Note: the PDK is modified. The flow below ran on IHP SG13G2 with a modified .lib file, in which the cells' delays, pin capacitances and power were randomly rescaled. The results are therefore not those of the original IHP SG13G2. The other PDK files (.lef, .gds, wire RC) are unchanged.

[config.mk]
export PLATFORM = ihp-sg13g2
export DESIGN_NAME = rc_servo_commander
export DESIGN_NICKNAME = d
export VERILOG_FILES = /design/src/rtl/rc_servo_commander.sv
export SDC_FILE = /design/constraint.sdc
export NUM_CORES = 1
export LEC_CHECK = 0
export ABC_AREA = 1
export BUFFER_PORTS_ARGS = -buffer_cell sg13g2_buf_1
export CAP_MARGIN = 10
export CORE_MARGIN = 20
export CORE_UTILIZATION = 50
export CTS_BUF_LIST = sg13g2_buf_4
export DETAILED_ROUTE_END_ITERATION = 10
export GPL_TIMING_DRIVEN = 0
export LIB_FILES = /design/modified/sg13g2_stdcell_typ_1p20V_25C.lib
export PLACE_DENSITY = 0.89
export SLEW_MARGIN = 20
export SYNTH_ARGS = -nofsm -noshare
export SYNTH_HDL_FRONTEND = slang
export SYNTH_SLANG_ARGS = --single-unit
[constraint.sdc]
create_clock -name clock -period 1.6 [get_ports clock]
set_clock_uncertainty 0.1 [all_clocks]
set_input_delay 0.08 -clock clock [delete_from_list [all_inputs] [get_ports clock]]
set_output_delay 0.08 -clock clock [all_outputs]
set_load 0.02 [all_outputs]
[src/rtl/rc_servo_commander.sv]
// rc_servo_commander: RC channel updates -> Dynamixel sync-write commands.
// Optional channel-timeout failsafe: define CMD_FAILSAFE_EN.
module rc_servo_commander #(
  parameter int clock_frequency = 12000000,
  parameter int update_hz       = 50,
  parameter int center          = 992,
  parameter int deadband        = 16,
  parameter int velocity_limit  = 265,
  parameter int arm_channel     = 4,
  parameter int arm_threshold   = 1400,
  parameter int timeout_ms      = 500
) (
  input  logic        clock,
  input  logic        reset,
  input  logic        channel_changed,
  input  logic [3:0]  channel_index,
  input  logic [10:0] channel_value,
  input  logic        sending,
  output logic        send,
  output logic [15:0] address,
  output logic [15:0] data_len,
  output logic [31:0] value1,
  output logic [31:0] value2,
  output logic [31:0] value3,
  output logic [31:0] value4,
  output logic        armed,
  output logic        failsafe
);

  localparam logic [31:0] period_max =
    32'(clock_frequency / update_hz - 1);
  localparam logic [10:0] c11 = 11'(center);
  localparam logic signed [11:0] c12 = 12'(center);
  localparam logic signed [11:0] db12 = 12'(deadband);
  localparam logic signed [11:0] lim12 = 12'(velocity_limit);
  localparam logic [10:0] thr11 = 11'(arm_threshold);
  localparam logic [3:0] arm_idx = 4'(arm_channel);

  typedef enum logic [1:0] {
    IDLE, ISSUE, WAIT_START, WAIT_DONE
  } state_t;

  state_t      state;
  logic [3:0]  wait_cnt;
  logic [31:0] period_cnt;
  logic        vel_pend;
  logic [10:0] ch [4];
  logic [10:0] ch_arm;
  logic        arm_req;
  logic        torque_pend;
  logic [31:0] vel [4];

  function automatic logic [31:0] vel_of(input logic [10:0] v);
    logic signed [11:0] d;
    logic signed [11:0] r;
    d = $signed({1'b0, v}) - c12;
    if (d >= -db12 && d <= db12) r = '0;
    else if (d > lim12) r = lim12;
    else if (d < -lim12) r = -lim12;
    else r = d;
    return {{20{r[11]}}, r};
  endfunction

  assign arm_req = (ch_arm > thr11) && !failsafe;
  assign torque_pend = arm_req != armed;

  always_comb begin
    for (int i = 0; i < 4; i++)
      vel[i] = failsafe ? 32'd0 : vel_of(ch[i]);
  end

  always_ff @(posedge clock) begin
    if (reset) begin
      state      <= IDLE;
      wait_cnt   <= '0;
      period_cnt <= '0;
      vel_pend   <= 1'b0;
      send       <= 1'b0;
      address    <= 16'd64;
      data_len   <= 16'd1;
      value1     <= '0;
      value2     <= '0;
      value3     <= '0;
      value4     <= '0;
      armed      <= 1'b0;
      ch_arm     <= c11;
      for (int i = 0; i < 4; i++) ch[i] <= c11;
    end else begin
      send <= 1'b0;
      if (channel_changed) begin
        if (channel_index < 4'd4)
          ch[channel_index[1:0]] <= channel_value;
        if (channel_index == arm_idx)
          ch_arm <= channel_value;
      end
      if (period_cnt == period_max) begin
        period_cnt <= '0;
        vel_pend   <= 1'b1;
      end else begin
        period_cnt <= period_cnt + 32'd1;
      end
      unique case (state)
        IDLE: if (!sending) begin
          if (torque_pend) begin
            address  <= 16'd64;
            data_len <= 16'd1;
            value1   <= {31'd0, arm_req};
            value2   <= {31'd0, arm_req};
            value3   <= {31'd0, arm_req};
            value4   <= {31'd0, arm_req};
            armed    <= arm_req;
            state    <= ISSUE;
          end else if (vel_pend) begin
            // served or dropped; a disarmed request is discarded
            vel_pend <= 1'b0;
            if (armed) begin
              address  <= 16'd104;
              data_len <= 16'd4;
              value1   <= vel[0];
              value2   <= vel[1];
              value3   <= vel[2];
              value4   <= vel[3];
              state    <= ISSUE;
            end
          end
        end
        ISSUE: begin
          send     <= 1'b1;
          wait_cnt <= '0;
          state    <= WAIT_START;
        end
        WAIT_START: begin
          if (sending) state <= WAIT_DONE;
          else if (wait_cnt == 4'd15) state <= IDLE;
          else wait_cnt <= wait_cnt + 4'd1;
        end
        WAIT_DONE: if (!sending) state <= IDLE;
        default: state <= IDLE;
      endcase
    end
  end

`ifdef CMD_FAILSAFE_EN
  localparam logic [31:0] timeout_max =
    32'(clock_frequency / 1000 * timeout_ms - 1);
  logic [31:0] to_cnt;

  always_ff @(posedge clock) begin
    if (reset) begin
      to_cnt   <= '0;
      failsafe <= 1'b0;
    end else if (channel_changed) begin
      to_cnt   <= '0;
      failsafe <= 1'b0;
    end else if (to_cnt == timeout_max) begin
      failsafe <= 1'b1;
    end else begin
      to_cnt <= to_cnt + 32'd1;
    end
  end
`else
  assign failsafe = 1'b0;
`endif

endmodule

[ihp-sg13g2_excerpts/config.mk]
# Some lines of ihp-sg13g2/config.mk
# The design's config.mk overrides what is set with ?=.
export DONT_USE_CELLS += \
sg13g2_lgcp_1 \
sg13g2_sighold \
sg13g2_slgcp_1 \
sg13g2_dfrbp_2
export IO_PLACER_V ?= Metal2
export IO_PLACER_H ?= Metal3
export MIN_ROUTING_LAYER    ?= Metal2
export MAX_ROUTING_LAYER    ?= Metal5
[ihp-sg13g2_excerpts/tech.lef]
# Some lines of ihp-sg13g2/lef/sg13g2_tech.lef
LAYER Metal2
  TYPE ROUTING ;
  DIRECTION VERTICAL ;
  PITCH 0.48 ;
  WIDTH 0.20 ;
END Metal2
LAYER Metal3
  TYPE ROUTING ;
  DIRECTION HORIZONTAL ;
  PITCH 0.42 ;
  WIDTH 0.20 ;
END Metal3
LAYER Metal4
  TYPE ROUTING ;
  DIRECTION VERTICAL ;
  PITCH 0.48 ;
  WIDTH 0.20 ;
END Metal4
LAYER Metal5
  TYPE ROUTING ;
  DIRECTION HORIZONTAL ;
  PITCH 0.42 ;
  WIDTH 0.20 ;
END Metal5
# Some lines of ihp-sg13g2/lef/sg13g2_stdcell.lef
SITE CoreSite
  CLASS CORE ;
  SIZE 0.48 BY 3.78 ;
END CoreSite
[ihp-sg13g2_excerpts/setRC.tcl]
# Some lines of ihp-sg13g2/setRC.tcl
# Resistance in kohm and capacitance in pF, per um of wire. Final timing uses extracted values instead.
set_layer_rc -layer Metal2 -resistance 2.53519E-03 -capacitance 1.69121E-04
set_layer_rc -layer Metal3 -resistance 1.54329E-03 -capacitance 1.82832E-04
set_layer_rc -layer Metal4 -resistance 6.31424E-04 -capacitance 1.66454E-04
set_layer_rc -layer Metal5 -resistance 6.84051E-04 -capacitance 8.57431E-05
set_wire_rc -signal -resistance 2.07259E-03 -capacitance 1.73072E-04
set_wire_rc -clock -resistance 2.48603E-03 -capacitance 1.44812E-04
[ihp-sg13g2_excerpts/modified/cells.lib]
/* modified .lib: these are not the original PDK's values */
/* An excerpt, not the whole library; the values are the modified ones that the flow read. It holds,
   for a selection of cell families, the type with the most total area after synthesis of run 1. It
   also covers part of the worst setup path after synthesis of run 1. Some of that path's arcs have
   their delay table, with only the index points near the path's slews and loads. The other tables
   are samples, cut to their first index points. Other cells, attributes and tables are omitted. */
/* /design/modified/sg13g2_stdcell_typ_1p20V_25C.lib (modified) */
library (sg13g2_stdcell_typ_1p20V_25C) {
  delay_model : table_lookup;
  capacitive_load_unit (1,pf);
  leakage_power_unit : "1pW";
  time_unit : "1ns";
  voltage_unit : "1V";
  input_threshold_pct_fall : 50;
  input_threshold_pct_rise : 50;
  nom_voltage : 1.2;
  output_threshold_pct_fall : 50;
  output_threshold_pct_rise : 50;
  slew_lower_threshold_pct_fall : 20;
  slew_lower_threshold_pct_rise : 20;
  slew_upper_threshold_pct_fall : 80;
  slew_upper_threshold_pct_rise : 80;
  power_lut_template (POWER_7x7ds1) {
    variable_1 : input_transition_time;
    variable_2 : total_output_net_capacitance;
  }
  lu_table_template (TIMING_DELAY_7x7ds1) {
    variable_1 : input_net_transition;
    variable_2 : total_output_net_capacitance;
  }
  power_lut_template (passive_POWER_7x1ds1) {
    variable_1 : input_transition_time;
  }
  cell (sg13g2_a21oi_1) {
    area : 9.072;
    cell_leakage_power : 149.965;
    pin (Y) {
      direction : "output";
      function : "!((A1*A2)+B1)";
      max_capacitance : 0.3;
      timing () {
        related_pin : "A1";
        timing_sense : negative_unate;
        timing_type : combinational;
        cell_rise (TIMING_DELAY_7x7ds1) {
          index_1 ("0.0186, 0.0966");
          index_2 ("0.001, 0.0234");
          values ( \
            "0.027677, 0.105435", \
            "0.0428622, 0.124586" \
          );
        }
      }
    }
    pin (A1) {
      direction : "input";
      capacitance : 0.00274267;
    }
    pin (A2) {
      direction : "input";
      capacitance : 0.00277504;
    }
    pin (B1) {
      direction : "input";
      capacitance : 0.00261924;
    }
  }
  cell (sg13g2_and3_1) {
    area : 12.7008;
    cell_leakage_power : 262.525;
    pin (X) {
      direction : "output";
      function : "(A*B*C)";
      max_capacitance : 0.3;
      timing () {
        related_pin : "A";
        timing_sense : positive_unate;
        timing_type : combinational;
        cell_rise (TIMING_DELAY_7x7ds1) {
          index_1 ("0.0186, 0.0966, 0.174");
          index_2 ("0.001, 0.0234, 0.039");
          values ( \
            "0.0782133, 0.143992, 0.18224", \
            "0.105879, 0.172102, 0.2106", \
            "0.126019, 0.193577, 0.232094" \
          );
        }
      }
    }
    pin (A) {
      direction : "input";
      capacitance : 0.00245965;
    }
    pin (B) {
      direction : "input";
      capacitance : 0.00243898;
    }
    pin (C) {
      direction : "input";
      capacitance : 0.00244681;
    }
  }
  cell (sg13g2_buf_1) {
    area : 7.2576;
    cell_leakage_power : 204.086;
    pin (X) {
      direction : "output";
      function : "A";
      max_capacitance : 0.3;
      timing () {
        related_pin : "A";
        timing_sense : positive_unate;
        timing_type : combinational;
        cell_rise (TIMING_DELAY_7x7ds1) {
          index_1 ("0.0186, 0.0966");
          index_2 ("0.001, 0.0234, 0.039");
          values ( \
            "0.0501979, 0.116468, 0.16048", \
            "0.083804, 0.15072, 0.194804" \
          );
        }
      }
      internal_power () {
        related_pin : "A";
        rise_power (POWER_7x7ds1) {
          index_1 ("0.0186, 0.0966, 0.174");
          index_2 ("0.001, 0.0234");
          values ( \
            "0.00634301, 0.00679811", \
            "0.00604179, 0.00641481", \
            "0.00608395, 0.0063576" \
          );
        }
      }
    }
    pin (A) {
      direction : "input";
      capacitance : 0.00201442;
    }
  }
  cell (sg13g2_dfrbpq_1) {
    area : 48.9888;
    cell_leakage_power : 913.824;
    pin (Q) {
      direction : "output";
      function : "IQ";
      max_capacitance : 0.3;
      timing () {
        related_pin : "CLK";
        timing_sense : non_unate;
        timing_type : rising_edge;
        cell_rise (TIMING_DELAY_7x7ds1) {
          index_1 ("0.0186, 0.0966");
          index_2 ("0.001, 0.0234");
          values ( \
            "0.101603, 0.144011", \
            "0.126024, 0.168806" \
          );
        }
      }
    }
    pin (CLK) {
      direction : "input";
      capacitance : 0.00246502;
      internal_power () {
        rise_power (passive_POWER_7x1ds1) {
          index_1 ("0.0186, 0.0966, 0.174");
          values ( \
            "0.0166807, 0.0160974, 0.0161372" \
          );
        }
      }
    }
    pin (D) {
      direction : "input";
      capacitance : 0.00126346;
    }
    pin (RESET_B) {
      direction : "input";
      capacitance : 0.00452713;
    }
    ff (IQ,IQN) {
      clear : "RESET_B'";
      clocked_on : "CLK";
      next_state : "D";
    }
  }
  cell (sg13g2_inv_1) {
    area : 5.4432;
    cell_leakage_power : 98.285;
    pin (Y) {
      direction : "output";
      function : "!(A)";
      max_capacitance : 0.3;
      timing () {
        related_pin : "A";
        timing_sense : negative_unate;
        timing_type : combinational;
        cell_rise (TIMING_DELAY_7x7ds1) {
          index_1 ("0.0186, 0.0966, 0.174");
          index_2 ("0.001, 0.0234, 0.039");
          values ( \
            "0.0148066, 0.0611258, 0.0922586", \
            "0.02868, 0.0917129, 0.124086", \
            "0.0356107, 0.115942, 0.152091" \
          );
        }
      }
    }
    pin (A) {
      direction : "input";
      capacitance : 0.00223661;
    }
  }
  cell (sg13g2_nand2_1) {
    area : 7.2576;
    cell_leakage_power : 96.6823;
    pin (Y) {
      direction : "output";
      function : "!(A*B)";
      max_capacitance : 0.3;
    }
    pin (A) {
      direction : "input";
      capacitance : 0.00288593;
    }
    pin (B) {
      direction : "input";
      capacitance : 0.00297812;
    }
  }
  cell (sg13g2_nand3_1) {
    area : 9.072;
    pin (Y) {
      direction : "output";
      function : "!(A*B*C)";
      max_capacitance : 0.3;
      timing () {
        related_pin : "A";
        timing_sense : negative_unate;
        timing_type : combinational;
        cell_fall (TIMING_DELAY_7x7ds1) {
          index_1 ("0.0966, 0.174");
          index_2 ("0.001, 0.0234");
          values ( \
            "0.0631727, 0.197544", \
            "0.0779262, 0.229619" \
          );
        }
      }
    }
    pin (A) {
      direction : "input";
      capacitance : 0.00287977;
    }
    pin (B) {
      direction : "input";
      capacitance : 0.00300949;
    }
    pin (C) {
      direction : "input";
      capacitance : 0.00297917;
    }
  }
  cell (sg13g2_nand4_1) {
    area : 10.8864;
    pin (Y) {
      direction : "output";
      function : "!(A*B*C*D)";
      max_capacitance : 0.3;
      timing () {
        related_pin : "A";
        timing_sense : negative_unate;
        timing_type : combinational;
        cell_fall (TIMING_DELAY_7x7ds1) {
          index_1 ("0.0186, 0.0966, 0.174");
          index_2 ("0.001, 0.0234");
          values ( \
            "0.0519994, 0.214951", \
            "0.0757883, 0.245246", \
            "0.0925497, 0.275498" \
          );
        }
      }
    }
    pin (A) {
      direction : "input";
      capacitance : 0.00287103;
    }
    pin (B) {
      direction : "input";
      capacitance : 0.00301034;
    }
    pin (C) {
      direction : "input";
      capacitance : 0.00302907;
    }
    pin (D) {
      direction : "input";
      capacitance : 0.00299934;
    }
  }
  cell (sg13g2_nor2_1) {
    area : 7.2576;
    cell_leakage_power : 181.602;
    pin (Y) {
      direction : "output";
      function : "!(A+B)";
      max_capacitance : 0.3;
      internal_power () {
        related_pin : "B";
        rise_power (POWER_7x7ds1) {
          index_1 ("0.0186, 0.0966, 0.174");
          index_2 ("0.001, 0.0234, 0.039");
          values ( \
            "0.00229732, 0.00272701, 0.00272959", \
            "0.00221153, 0.00246651, 0.00250304", \
            "0.00237001, 0.00244376, 0.00246334" \
          );
        }
      }
    }
    pin (A) {
      direction : "input";
      capacitance : 0.00231092;
    }
    pin (B) {
      direction : "input";
      capacitance : 0.00221849;
    }
  }
  cell (sg13g2_nor3_2) {
    area : 16.3296;
    pin (Y) {
      direction : "output";
      function : "!(A+B+C)";
      max_capacitance : 0.6;
      timing () {
        related_pin : "C";
        timing_sense : negative_unate;
        timing_type : combinational;
        cell_rise (TIMING_DELAY_7x7ds1) {
          index_1 ("0.0186, 0.0966, 0.174");
          index_2 ("0.001, 0.0468");
          values ( \
            "0.0402792, 0.220568", \
            "0.0604888, 0.24607", \
            "0.0728983, 0.2727" \
          );
        }
      }
    }
    pin (A) {
      direction : "input";
      capacitance : 0.00437736;
    }
    pin (B) {
      direction : "input";
      capacitance : 0.00437137;
    }
    pin (C) {
      direction : "input";
      capacitance : 0.00423461;
    }
  }
  cell (sg13g2_o21ai_1) {
    area : 9.072;
    cell_leakage_power : 200.091;
    pin (Y) {
      direction : "output";
      function : "!((A1+A2)*B1)";
      max_capacitance : 0.3;
      timing () {
        related_pin : "A1";
        timing_sense : negative_unate;
        timing_type : combinational;
        cell_rise (TIMING_DELAY_7x7ds1) {
          index_1 ("0.0186, 0.0966");
          index_2 ("0.001, 0.0234, 0.039");
          values ( \
            "0.0481259, 0.161011, 0.238308", \
            "0.0686508, 0.184343, 0.261844" \
          );
        }
      }
    }
    pin (A1) {
      direction : "input";
      capacitance : 0.00225894;
    }
    pin (A2) {
      direction : "input";
      capacitance : 0.0022382;
    }
    pin (B1) {
      direction : "input";
      capacitance : 0.00215045;
    }
  }
  cell (sg13g2_or3_1) {
    area : 12.7008;
    cell_leakage_power : 145.088;
    pin (X) {
      direction : "output";
      function : "(A+B+C)";
      max_capacitance : 0.3;
      timing () {
        related_pin : "A";
        timing_sense : positive_unate;
        timing_type : combinational;
        cell_rise (TIMING_DELAY_7x7ds1) {
          index_1 ("0.0186, 0.0966");
          index_2 ("0.001, 0.0234, 0.039");
          values ( \
            "0.0664931, 0.136163, 0.181184", \
            "0.108605, 0.178681, 0.223661" \
          );
        }
      }
    }
    pin (A) {
      direction : "input";
      capacitance : 0.00236075;
    }
    pin (B) {
      direction : "input";
      capacitance : 0.00230014;
    }
    pin (C) {
      direction : "input";
      capacitance : 0.0021868;
    }
  }
  cell (sg13g2_tiehi) {
    area : 7.2576;
    cell_leakage_power : 79.5506;
    pin (L_HI) {
      direction : "output";
      function : "1";
    }
  }
  cell (sg13g2_xnor2_1) {
    area : 14.5152;
    cell_leakage_power : 216.191;
    pin (Y) {
      direction : "output";
      function : "!(A^B)";
      max_capacitance : 0.3;
      timing () {
        related_pin : "A";
        timing_sense : non_unate;
        timing_type : combinational;
        cell_rise (TIMING_DELAY_7x7ds1) {
          index_1 ("0.0186, 0.0966, 0.174");
          index_2 ("0.001, 0.0234, 0.039");
          values ( \
            "0.0348135, 0.119306, 0.176862", \
            "0.0524402, 0.139893, 0.197683", \
            "0.0633902, 0.157675, 0.215964" \
          );
        }
      }
    }
    pin (A) {
      direction : "input";
      capacitance : 0.00505961;
    }
    pin (B) {
      direction : "input";
      capacitance : 0.00457948;
    }
  }
}
# results with the modified .lib
# ---- Cells and area after synthesis of run 1, for the excerpt's cell types
# cell_type n total_area_um2
set synth_cell_usage {}
lappend synth_cell_usage {dfrbpq_1 138 6760.5}
lappend synth_cell_usage {buf_1 150 1088.6}
lappend synth_cell_usage {nor2_1 135 979.8}
lappend synth_cell_usage {a21oi_1 106 961.6}
lappend synth_cell_usage {inv_1 140 762.0}
lappend synth_cell_usage {o21ai_1 69 626.0}
lappend synth_cell_usage {nand2_1 51 370.1}
lappend synth_cell_usage {nor3_2 6 98.0}
lappend synth_cell_usage {nand3_1 9 81.6}
lappend synth_cell_usage {and3_1 6 76.2}
lappend synth_cell_usage {nand4_1 7 76.2}
lappend synth_cell_usage {xnor2_1 5 72.6}
lappend synth_cell_usage {or3_1 1 12.7}
lappend synth_cell_usage {tiehi 1 7.3}
lappend synth_cell_usage {{other types (12)} 114 1148.9}
lappend synth_cell_usage {total 938 13122.1}

# ---- Worst setup path after synthesis of run 1, arc by arc
# Ideal clock, no wire load.
dict set report synth_path_start {
  path_type {register to register}
  launch_clk_at_ns 0.0000
}
# cell_type pins edges input_slew_ns output_load_pF arc_delay_ns t_out_ns
set synth_arcs {}
lappend synth_arcs {dfrbpq_1 CLK->Q rise->rise 0.0000 0.0082 0.1094 0.1094}
lappend synth_arcs {nand2_2 B->Y rise->fall 0.0292 0.0085 0.0485 0.1579}
lappend synth_arcs {nor3_2 C->Y fall->rise 0.0366 0.0104 0.0820 0.2400}
lappend synth_arcs {nand4_1 A->Y rise->fall 0.0892 0.0085 0.1298 0.3698}
lappend synth_arcs {nor3_2 C->Y fall->rise 0.1236 0.0104 0.1038 0.4735}
lappend synth_arcs {nand4_1 A->Y rise->fall 0.0997 0.0085 0.1331 0.6066}
lappend synth_arcs {nor3_2 C->Y fall->rise 0.1248 0.0104 0.1042 0.7108}
lappend synth_arcs {nand3_1 A->Y rise->fall 0.1001 0.0085 0.1089 0.8197}
lappend synth_arcs {nor3_2 C->Y fall->rise 0.0946 0.0156 0.1191 0.9388}
lappend synth_arcs {nand3_1 A->Y rise->fall 0.1226 0.0085 0.1148 1.0536}
lappend synth_arcs {nor3_2 C->Y fall->rise 0.0980 0.0104 0.0989 1.1525}
lappend synth_arcs {nand3_1 A->Y rise->fall 0.0968 0.0106 0.1209 1.2734}
lappend synth_arcs {nor3_2 C->Y fall->rise 0.1085 0.0125 0.1096 1.3830}
lappend synth_arcs {nand3_1 A->Y rise->fall 0.1087 0.0028 0.0763 1.4593}
lappend synth_arcs {a21oi_1 A1->Y fall->rise 0.0577 0.0012 0.0362 1.4955}
dict set report synth_capture {
  arrival_time_ns 1.4955
  t_required_ns 1.4230
  slack_ns -0.0725
}

# results with the modified .lib
==> summary by stage, run 1 <==
Status
The run finished, with violations left. The checks that failed: fanout limit, setup timing.

Layout
The final antenna diode count is 0. The commonest non-fill, non-tap cell in the layout is buf_1. The count of placed standard cells in the final layout, fillers left out is 1411.

Leaving out fill and tap cells, the most frequent cells in the layout are buf_1, inv_1, tiehi. In the final layout, the share of cells above drive strength 1 is 6.95%. The layout-stage area growth over the synthesis result is 32.0%. The final-stage net count is 1422. The cell area after layout is 17300 sq um.

Global route
Entering global routing, the biggest net connects 17 pins. The all-layer global routing usage is 10.6%. The total overflow left after global routing is 0. The first global-routing pass estimated 50200 um of wire. The number of antenna violations at the first check in global routing is 0. The via count of the first global-routing pass is 7379.

Timing
For the pin with the worst max-slew slack, the measured transition is 282 ps. The final count of pins violating max slew is 0. After layout, the worst setup slack is -252 ps. Measured against its own limit, the worst slew margin works out to 88.8%. Across all hold checks on the routed design, the worst slack comes to 57.3 ps.

Subtracting the final worst setup slack from the clock period gives 1850 ps. The highest achievable clock rate is 540 MHz. The max-fanout violation count is 1.

The hold violation count in the final report is 0. The final total negative setup slack is -1310 ps. The number of endpoints failing setup at the final stage is 8. Of the available clock period, the critical path in the final layout requires 116%. Setup repair after global routing could not meet its margin everywhere.

Floorplanning
The inserted tap cell count is 0. Measured along the y axis, the die boundary spans 202 um. The initial cell density of the core is 51.1%. The floorplan has 42 rows. The floorplan step defined a core boundary enclosing 25700 sq um.

The floorplan step defined a die boundary enclosing 40800 sq um. The die span in x is 202 um. In this run the count of I/O pins placed on the die edge is 182.

Synth
The synthesized design contains 138 register bits. The synthesized netlist occupies a cell area of 13100 sq um. The per-instance average area after synthesis is 14.0 sq um. The number of synthesis warnings is 1. For this run, the register share of the synthesized area comes to 51.5%. The number of distinct standard cells referenced by the synthesized netlist is 26. The number of standard cells after synthesis is 938.

Worst setup path
The critical path goes through nand2_2 -> nor3_2 -> nand4_1 -> nor3_2 -> nand4_1 -> buf_1 -> nor3_2 -> nand3_1 -> nor3_2 -> nand3_1 -> nor3_2 -> nand3_1 -> buf_1 -> nor3_2 -> nor2_1 -> nor3_1. The highest fanout seen on the critical path is 3. The launch instance of the worst register-to-register path is period_cnt[0].

The critical path in this run is classified as flip-flop to flip-flop. The required time at the worst-slack endpoint is 1800 ps. On the worst path, the slowest cell contributes a delay of 150 ps. On the critical path, the stage with the largest delay is an instance of nand3_1. The cell that appears most often on the critical path is nor3_2. The critical path startpoint category is a flip-flop. The capturing point of the worst reg2reg path is period_cnt[29]. The setup check on the worst reg-to-reg path leaves a slack of -250 ps. Data arrives at the worst endpoint at 2060 ps. The count of cells along the worst register-to-register path is 16. The endpoint class of the critical path is a flip-flop.

Clock network
Counting every sink on the clock net gives 138. The clock edge transition at the registers on the reported setup and hold paths is 40 ps. The CTS buffer count is 49. In this run the clock root is driven by a buf_4. The maximum count of clock buffers along a single path is 3. The clock latency reported for the late side of the worst-skew pair is 390 ps. The clock tree from TritonCTS is done. The maximum level of the CTS H-tree is 5.

Detailed routing
The number of violations reported at the end of detailed-routing iteration 0 is 548. The highest metal layer used by the detailed router is Metal5. The number of DRC violations after detailed routing is 0. The first detailed-routing pass ran for 5 iterations. The amount of wire on Metal3 after detailed routing is 13700 um.

The average wire per cell in the routed design is 23.4 um. The routed wire length on Metal4 is 2350 um. Wires add up to 33000 um.

The detailed router put a total of 16800 um of wire on Metal2. After detailed routing, the number of vias per cell comes to 5.39. The detailed router placed 7599 vias in this run.

The remaining antenna violation count after routing is 0.

Min path
The end point of the most critical hold path is ch[3][3]. The startpoint of the lowest-slack hold path is channel_index[2]. The worst hold path passes through 7 cells. The min-delay analysis places its worst path in the category input pin to flip-flop.

Placement
The number of instances in the placed design is 1296. The final RePlAce weighted congestion is 0.666. Detailed placement finished with a half-perimeter wire length of 24300 um. Once placement finished, the instance area stood at 15700 sq um.

Before CTS, the worst setup slack after placement is -441 ps. The count of input and output buffers is 152.

Pwr
Summed over all cells, the static leakage comes to 930 nW. The worst-case IR drop observed on VDD is 8.30 mV. In this run the power density over the cells is 632 nW/um^2.

Flow run
Across the run, the number of max-cap violations was 0.
==> power by group <==
group	total [mW]	internal [mW]	switching, mW
registers	7.43	7.34	0.0856
clock network	2.12	1.26	0.863
logic	1.41	0.522	0.882
==> synthesized netlist by cell type <==
library cell	count	area (sq um)
buf_1	150	1090
inv_1	140	762
dfrbpq_1	138	6760
nor2_1	135	980
a21oi_1	106	962
o21ai_1	69	626
nand2_1	51	370
nor3_1	48	435
a22oi_1	39	423
nand3_1	9	81.6
nand4_1	7	76.2
and3_1	6	76.2
nor2b_1	6	54.4
nor3_2	6	98.0
nor4_1	5	54.4
xnor2_1	5	72.6
and2_1	3	27.2
nand2b_1	3	27.2
nand3b_1	3	38.1
xor2_1	3	43.5
a21o_1	1	12.7
a221oi_1	1	14.5
nand2_2	1	10.9
or3_1	1	12.7
tiehi	1	7.26
tielo	1	7.26
==> metal layers <==
layer	global-route usage, %	vias to the layer above
Metal1	-	3840
Metal2	27.4	3430
Metal5	0	-
Metal3	15.7	320
Metal4	0.678	9
==> repair_timing <==
action | in CTS | in global routing
hold endpoints to repair | 72 | 12
endpoints found under the setup margin | 51 | 77
setup buffers | 48 | 10
pin swaps | 13 | 15
resized for setup | 26 | 33
hold buffers | 22 | 1
==> sequential cells by signal, summed over array words and instances, names as in the netlist, 2 cells and up <==
register,cells
ch_arm,11
value1,10
state,2
value2,10
wait_cnt,4
value4,10
ch,44
value3,10
period_cnt,32
==> critical path, delay by kind of cell, from the launching register on <==
| kind | cells | cell delay, ps |
|---|---|---|
| buf+inv | 2 | 200 |
| simple gates | 14 | 1340 |
| flops | 1 | 130 |
==> worst max path at each step <==
stage | endpoint | slack (ps) | startpoint | cells after the start
3_3_place_gp | period_cnt[31] | -360 | period_cnt[1] | 14
2_1_floorplan | period_cnt[31] | -70 | period_cnt[1] | 14
3_5_place_dp | value1[4] | -440 | ch_arm[4] | 19
4_1_cts | period_cnt[31] | -260 | period_cnt[0] | 14
6_report | period_cnt[29] | -250 | period_cnt[0] | 16
5_1_grt | period_cnt[29] | -360 | period_cnt[0] | 16
==> area by class of cell <==
type	count	area [sq um]
clock buffers	49	711
flip-flops and latches	138	6770
clock inverters	10	54.4
multi-input cells	508	4580
fillers	1216	8360
tie cells	167	1210
inverters	140	771
repair buffers	251	2130
plain buffers	148	1100
==> per-stage QoR <==
| stage | total power, mW | util (%) |
|---|---|---|
| global placement | 8.67 | 60.1 |
| floorplan | 8.28 | - |
| detailed placement | 8.76 | 61.2 |
| global route | 11.3 | 67.5 |
| CTS | 10.9 | 67.2 |
| finish | 11.0 | 67.5 |
==> logic make-up after synthesis <==
kind of cell / count (synthesis) / synth area share (%)
AOI/OAI and AO/OA: 216 / 15.5
and+or+nand+nor: 284 / 17.9
DFF: 138 / 51.5
xor gates and xnor gates: 8 / 0.885
buffers and inverters: 290 / 14.1
other: 2 / 0.111
Power figures use the tool's default switching activity.
==> run 2, diff against run 1 <==
--- a/config.mk
+++ b/config.mk
@@ -5,7 +5,6 @@
 export SDC_FILE = /design/constraint.sdc
 export NUM_CORES = 1
 export LEC_CHECK = 0
-export ABC_AREA = 1
 export BUFFER_PORTS_ARGS = -buffer_cell sg13g2_buf_1
 export CAP_MARGIN = 10
 export CORE_MARGIN = 20
@@ -14,7 +13,7 @@
 export DETAILED_ROUTE_END_ITERATION = 10
 export GPL_TIMING_DRIVEN = 0
 export LIB_FILES = /design/modified/sg13g2_stdcell_typ_1p20V_25C.lib
-export PLACE_DENSITY = 0.89
+export PLACE_DENSITY = 0.88
 export SLEW_MARGIN = 20
 export SYNTH_ARGS = -nofsm -noshare
 export SYNTH_HDL_FRONTEND = slang
# results with the modified .lib
==> summary by stage, run 2 <==
Placement
The worst-case setup slack after placement came to -8.04 ps (was -441 ps). The area of placed instances is 16800 sq um (was 15700 sq um). The half-perimeter wire length after placement is 27300 um (was 24300 um).

The number of instances in the placed design was 1318 (was 1296). The count of input and output buffers is 152 (unchanged). The final RePlAce weighted congestion was 0.535 (was 0.666).

Timing
The highest achievable clock rate is 648 MHz (was 540 MHz). The headroom to the max-slew limit is 91.1% (was 88.8%). The final critical-path required period was 1540 ps (was 1850 ps). The slack of the critical path came to 56.0 ps (was -252 ps). The hold violation count in the final report is 0 (unchanged).

The final hold slack is 67.5 ps (was 57.3 ps). The period utilization came to 96.5% (was 116%). The transition time at the pin with the least slew margin is 223 ps (was 282 ps).

The final count of pins violating max slew came to 0 (unchanged). The max-fanout violation count is 1 (unchanged). The number of endpoints failing setup at the final stage came to 0 (was 8). RSZ-0062 raised after global routing: no (was yes). The final total negative setup slack was 0 ps (was -1310 ps).

Global route
The remaining global-route overflow is 0 (unchanged). The number of antenna violations at the first check in global routing was 0 (unchanged). The wire length of the first global-routing pass is 50400 um (was 50200 um). The via count of the first global-routing pass is 7473 (was 7379). The all-layer global routing usage is 10.2% (was 10.6%). The maximum number of pins on one net before global-route repair is 17 (unchanged).

Floorplanning
The inserted tap cell count came to 0 (unchanged). The die span in x was 208 um (was 202 um). The area of the placeable core came to 27300 sq um (was 25700 sq um). The number of ports placed on the die boundary is 182 (unchanged). The initial cell density of the core is 51.9% (was 51.1%). The die outline area is 43400 sq um (was 40800 sq um). The number of rows in the core area is 43 (was 42). The vertical extent of the die is 208 um (was 202 um).

Min path
The cell count of the worst hold path was 8 (was 7). The worst hold-check path type is input pin to flip-flop (unchanged). The end point of the most critical hold path is ch[3][10] (was ch[3][3]). The startpoint of the lowest-slack hold path is channel_index[3] (was channel_index[2]).

Synth
The sequential area share after synthesis is 47.7% (was 51.5%). The number of distinct standard cells referenced by the synthesized netlist is 33 (was 26). The fraction of post-synthesis cell area in the top cell type by area is 47.7% (was 51.5%).

The per-instance average area after synthesis is 14.9 sq um (was 14.0 sq um). The most common flop cell mapped by yosys is dfrbpq_1 (unchanged). Top post-synthesis cells by count: buf_1, dfrbpq_1, nand2_1 (was buf_1, inv_1, dfrbpq_1).

The netlist area before placement is 14200 sq um (was 13100 sq um). The cell type with the highest aggregate area in the netlist is dfrbpq_1 (unchanged). Leading cell types by total area after synthesis: dfrbpq_1, buf_1, nand2_1 (was dfrbpq_1, buf_1, nor2_1).

The most repeated cell in the gate-level netlist after synthesis is buf_1 (unchanged). The number of standard cells after synthesis is 953 (was 938). The number of synthesis warnings is 1 (unchanged). The flip-flop and latch count after synthesis is 138 (unchanged).

Pwr
The power density of the placed cells came to 534 nW/um^2 (was 632 nW/um^2). The worst voltage drop across the vdd grid is 5.34 mV (was 8.30 mV). The static power due to leakage is 998 nW (was 930 nW). The overall power consumption is 9.56 mW (was 11.0 mW).

Layout
The layout-stage area growth over the synthesis result came to 26.5% (was 32.0%). The fraction of layout cells with a size suffix above 1 came to 5.15% (was 6.95%). Biggest regs: ch: 44 flops, period_cnt: 32 flops, ch_arm: 11 flops (unchanged). The cell area after layout was 17900 sq um (was 17300 sq um).

The final-stage net count came to 1408 (was 1422). Most frequent cells in the layout: buf_1, tiehi, dfrbpq_1 (was buf_1, inv_1, tiehi). The register with the most flip-flops was ch (unchanged).

The final antenna diode count is 0 (unchanged). The commonest non-fill, non-tap cell in the layout is buf_1 (unchanged). The number of flip-flops in the largest register is 44 (unchanged).

The final core utilization is 65.6% (was 67.5%). The count of placed standard cells in the final layout, fillers left out came to 1397 (was 1411).

Detailed routing
The total number of vias was 7561 (was 7599). The amount of wire on Metal3 after detailed routing was 15500 um (was 13700 um). The first-pass iteration count of the detailed router is 4 (was 5). The aggregate routed wire length is 33500 um (was 33000 um).

The remaining antenna violation count after routing is 0 (unchanged). The average wire per cell in the routed design is 24.0 um (was 23.4 um). The highest metal layer used by the detailed router is Metal5 (unchanged).

The routed wire length on Metal4 is 1930 um (was 2350 um). The wire length the detailed router placed on Metal2 is 16000 um (was 16800 um). The number of DRC violations after detailed routing was 0 (unchanged).

The number of violations reported at the end of detailed-routing iteration 0 is 518 (was 548). The routed via count divided by cell count came to 5.41 (was 5.39).

Worst setup path
The data arrival time of the critical path is 1750 ps (was 2060 ps). The capturing point of the worst reg2reg path is value2[8] (was period_cnt[29]). The highest fanout seen on the critical path is 6 (was 3). The category of the critical setup timing path is input pin to flip-flop (was flip-flop to flip-flop). The count of cells along the worst register-to-register path is 12 (was 16). The critical path startpoint category is an input pin (was flip-flop).

The endpoint class of the critical path is a flip-flop (unchanged). The required time at the worst-slack endpoint is 1800 ps (about the same). The launch instance of the worst register-to-register path is armed (was period_cnt[0]). The setup slack of the worst register-to-register path is 140 ps (was -250 ps).

Clock network
The clock tree from TritonCTS is done (unchanged). The clock edge transition at the registers on the reported setup and hold paths is 40 ps (about the same). The clock latency reported for the late side of the worst-skew pair came to 390 ps (about the same). The buffer cell driving the clock tree root is buf_4 (unchanged).

The CTS buffer count is 49 (unchanged). The maximum count of clock buffers along a single path came to 3 (unchanged). The number of sinks driven by the clock tree is 138 (unchanged).

The maximum level of the CTS H-tree is 5 (unchanged).

Status
Violations in the final reports: fanout limit (was fanout limit, setup timing). Status: finished, violations left (unchanged).

Flow run
The max-capacitance violation count is 0 (unchanged).
==> run 2: changes by cell type after synthesis, sizes merged, moves of 37 or more <==
cell,before,now
a21oi,106,68
buf,150,187
inv,140,59
nand2,52,99
nor2,135,65
nor3,54,9
==> run 2: what timing repair did <==
item                                   4_1_cts  5_1_grt
hold buffers                                20        0
setup endpoints to repair                    2       32
gates resized for setup                      2        5
endpoints found under the hold margin       66        0
setup buffers                                0        0
==> run 2: area by class of cell <==
cell class                      count  area [sq um]
Clock buffer                       49           711
Clock inverter                     10          54.4
Tie cell                          167          1210
Multi-Input combinational cell    567          5650
Buffer                            187          1430
Fill cell                        1347          9390
Timing Repair Buffer              220          1790
Inverter                           59           321
Sequential cell                   138          6760
==> run 2: cell families after synthesis <==
group | share of synthesized area, %
muxes | 2.05
other | 0.103
AOI/OAI and AO/OA | 13.6
buffers and inverters | 12.3
and+or+nand+nor | 20.8
xor gates and xnor gates | 3.38
DFF | 47.7
==> run 2: how the worst max path moves through the flow <==
stage / cells after the start / start / slack, ps / to
after floorplan: 9 / period_cnt[18] / 370 / period_cnt[31]
after global placement: 9 / sending / 210 / value4[3]
after detailed placement: 11 / sending / -8 / value4[4]
after CTS: 12 / armed / 9 / value1[30]
after global routing: 11 / channel_changed / 5 / ch_arm[6]
final: 9 / channel_changed / 60 / ch_arm[3]
==> run 2: critical path, stage by stage <==
cell and delay, ps:
dlygate4sd3_1 350, buf_1 70, nand2b_1 60, dlygate4sd3_1 390
nor3_1 150, nand2_1 90, dlygate4sd3_1 470, nand2_1 60
a21oi_1 40
==> run 2: layer usage <==
metal	vias to the layer above	global-route usage (%)
Metal5	-	0
Metal4	10	0.806
Metal3	288	16.4
Metal2	3352	24.4
Metal1	3911	-
==> run 2: where the power goes <==
part | switching (mW) | total, mW | internal, mW
registers | 0.0245 | 7.03 | 7.00
logic | 0.256 | 0.417 | 0.161
clock network | 0.856 | 2.12 | 1.26
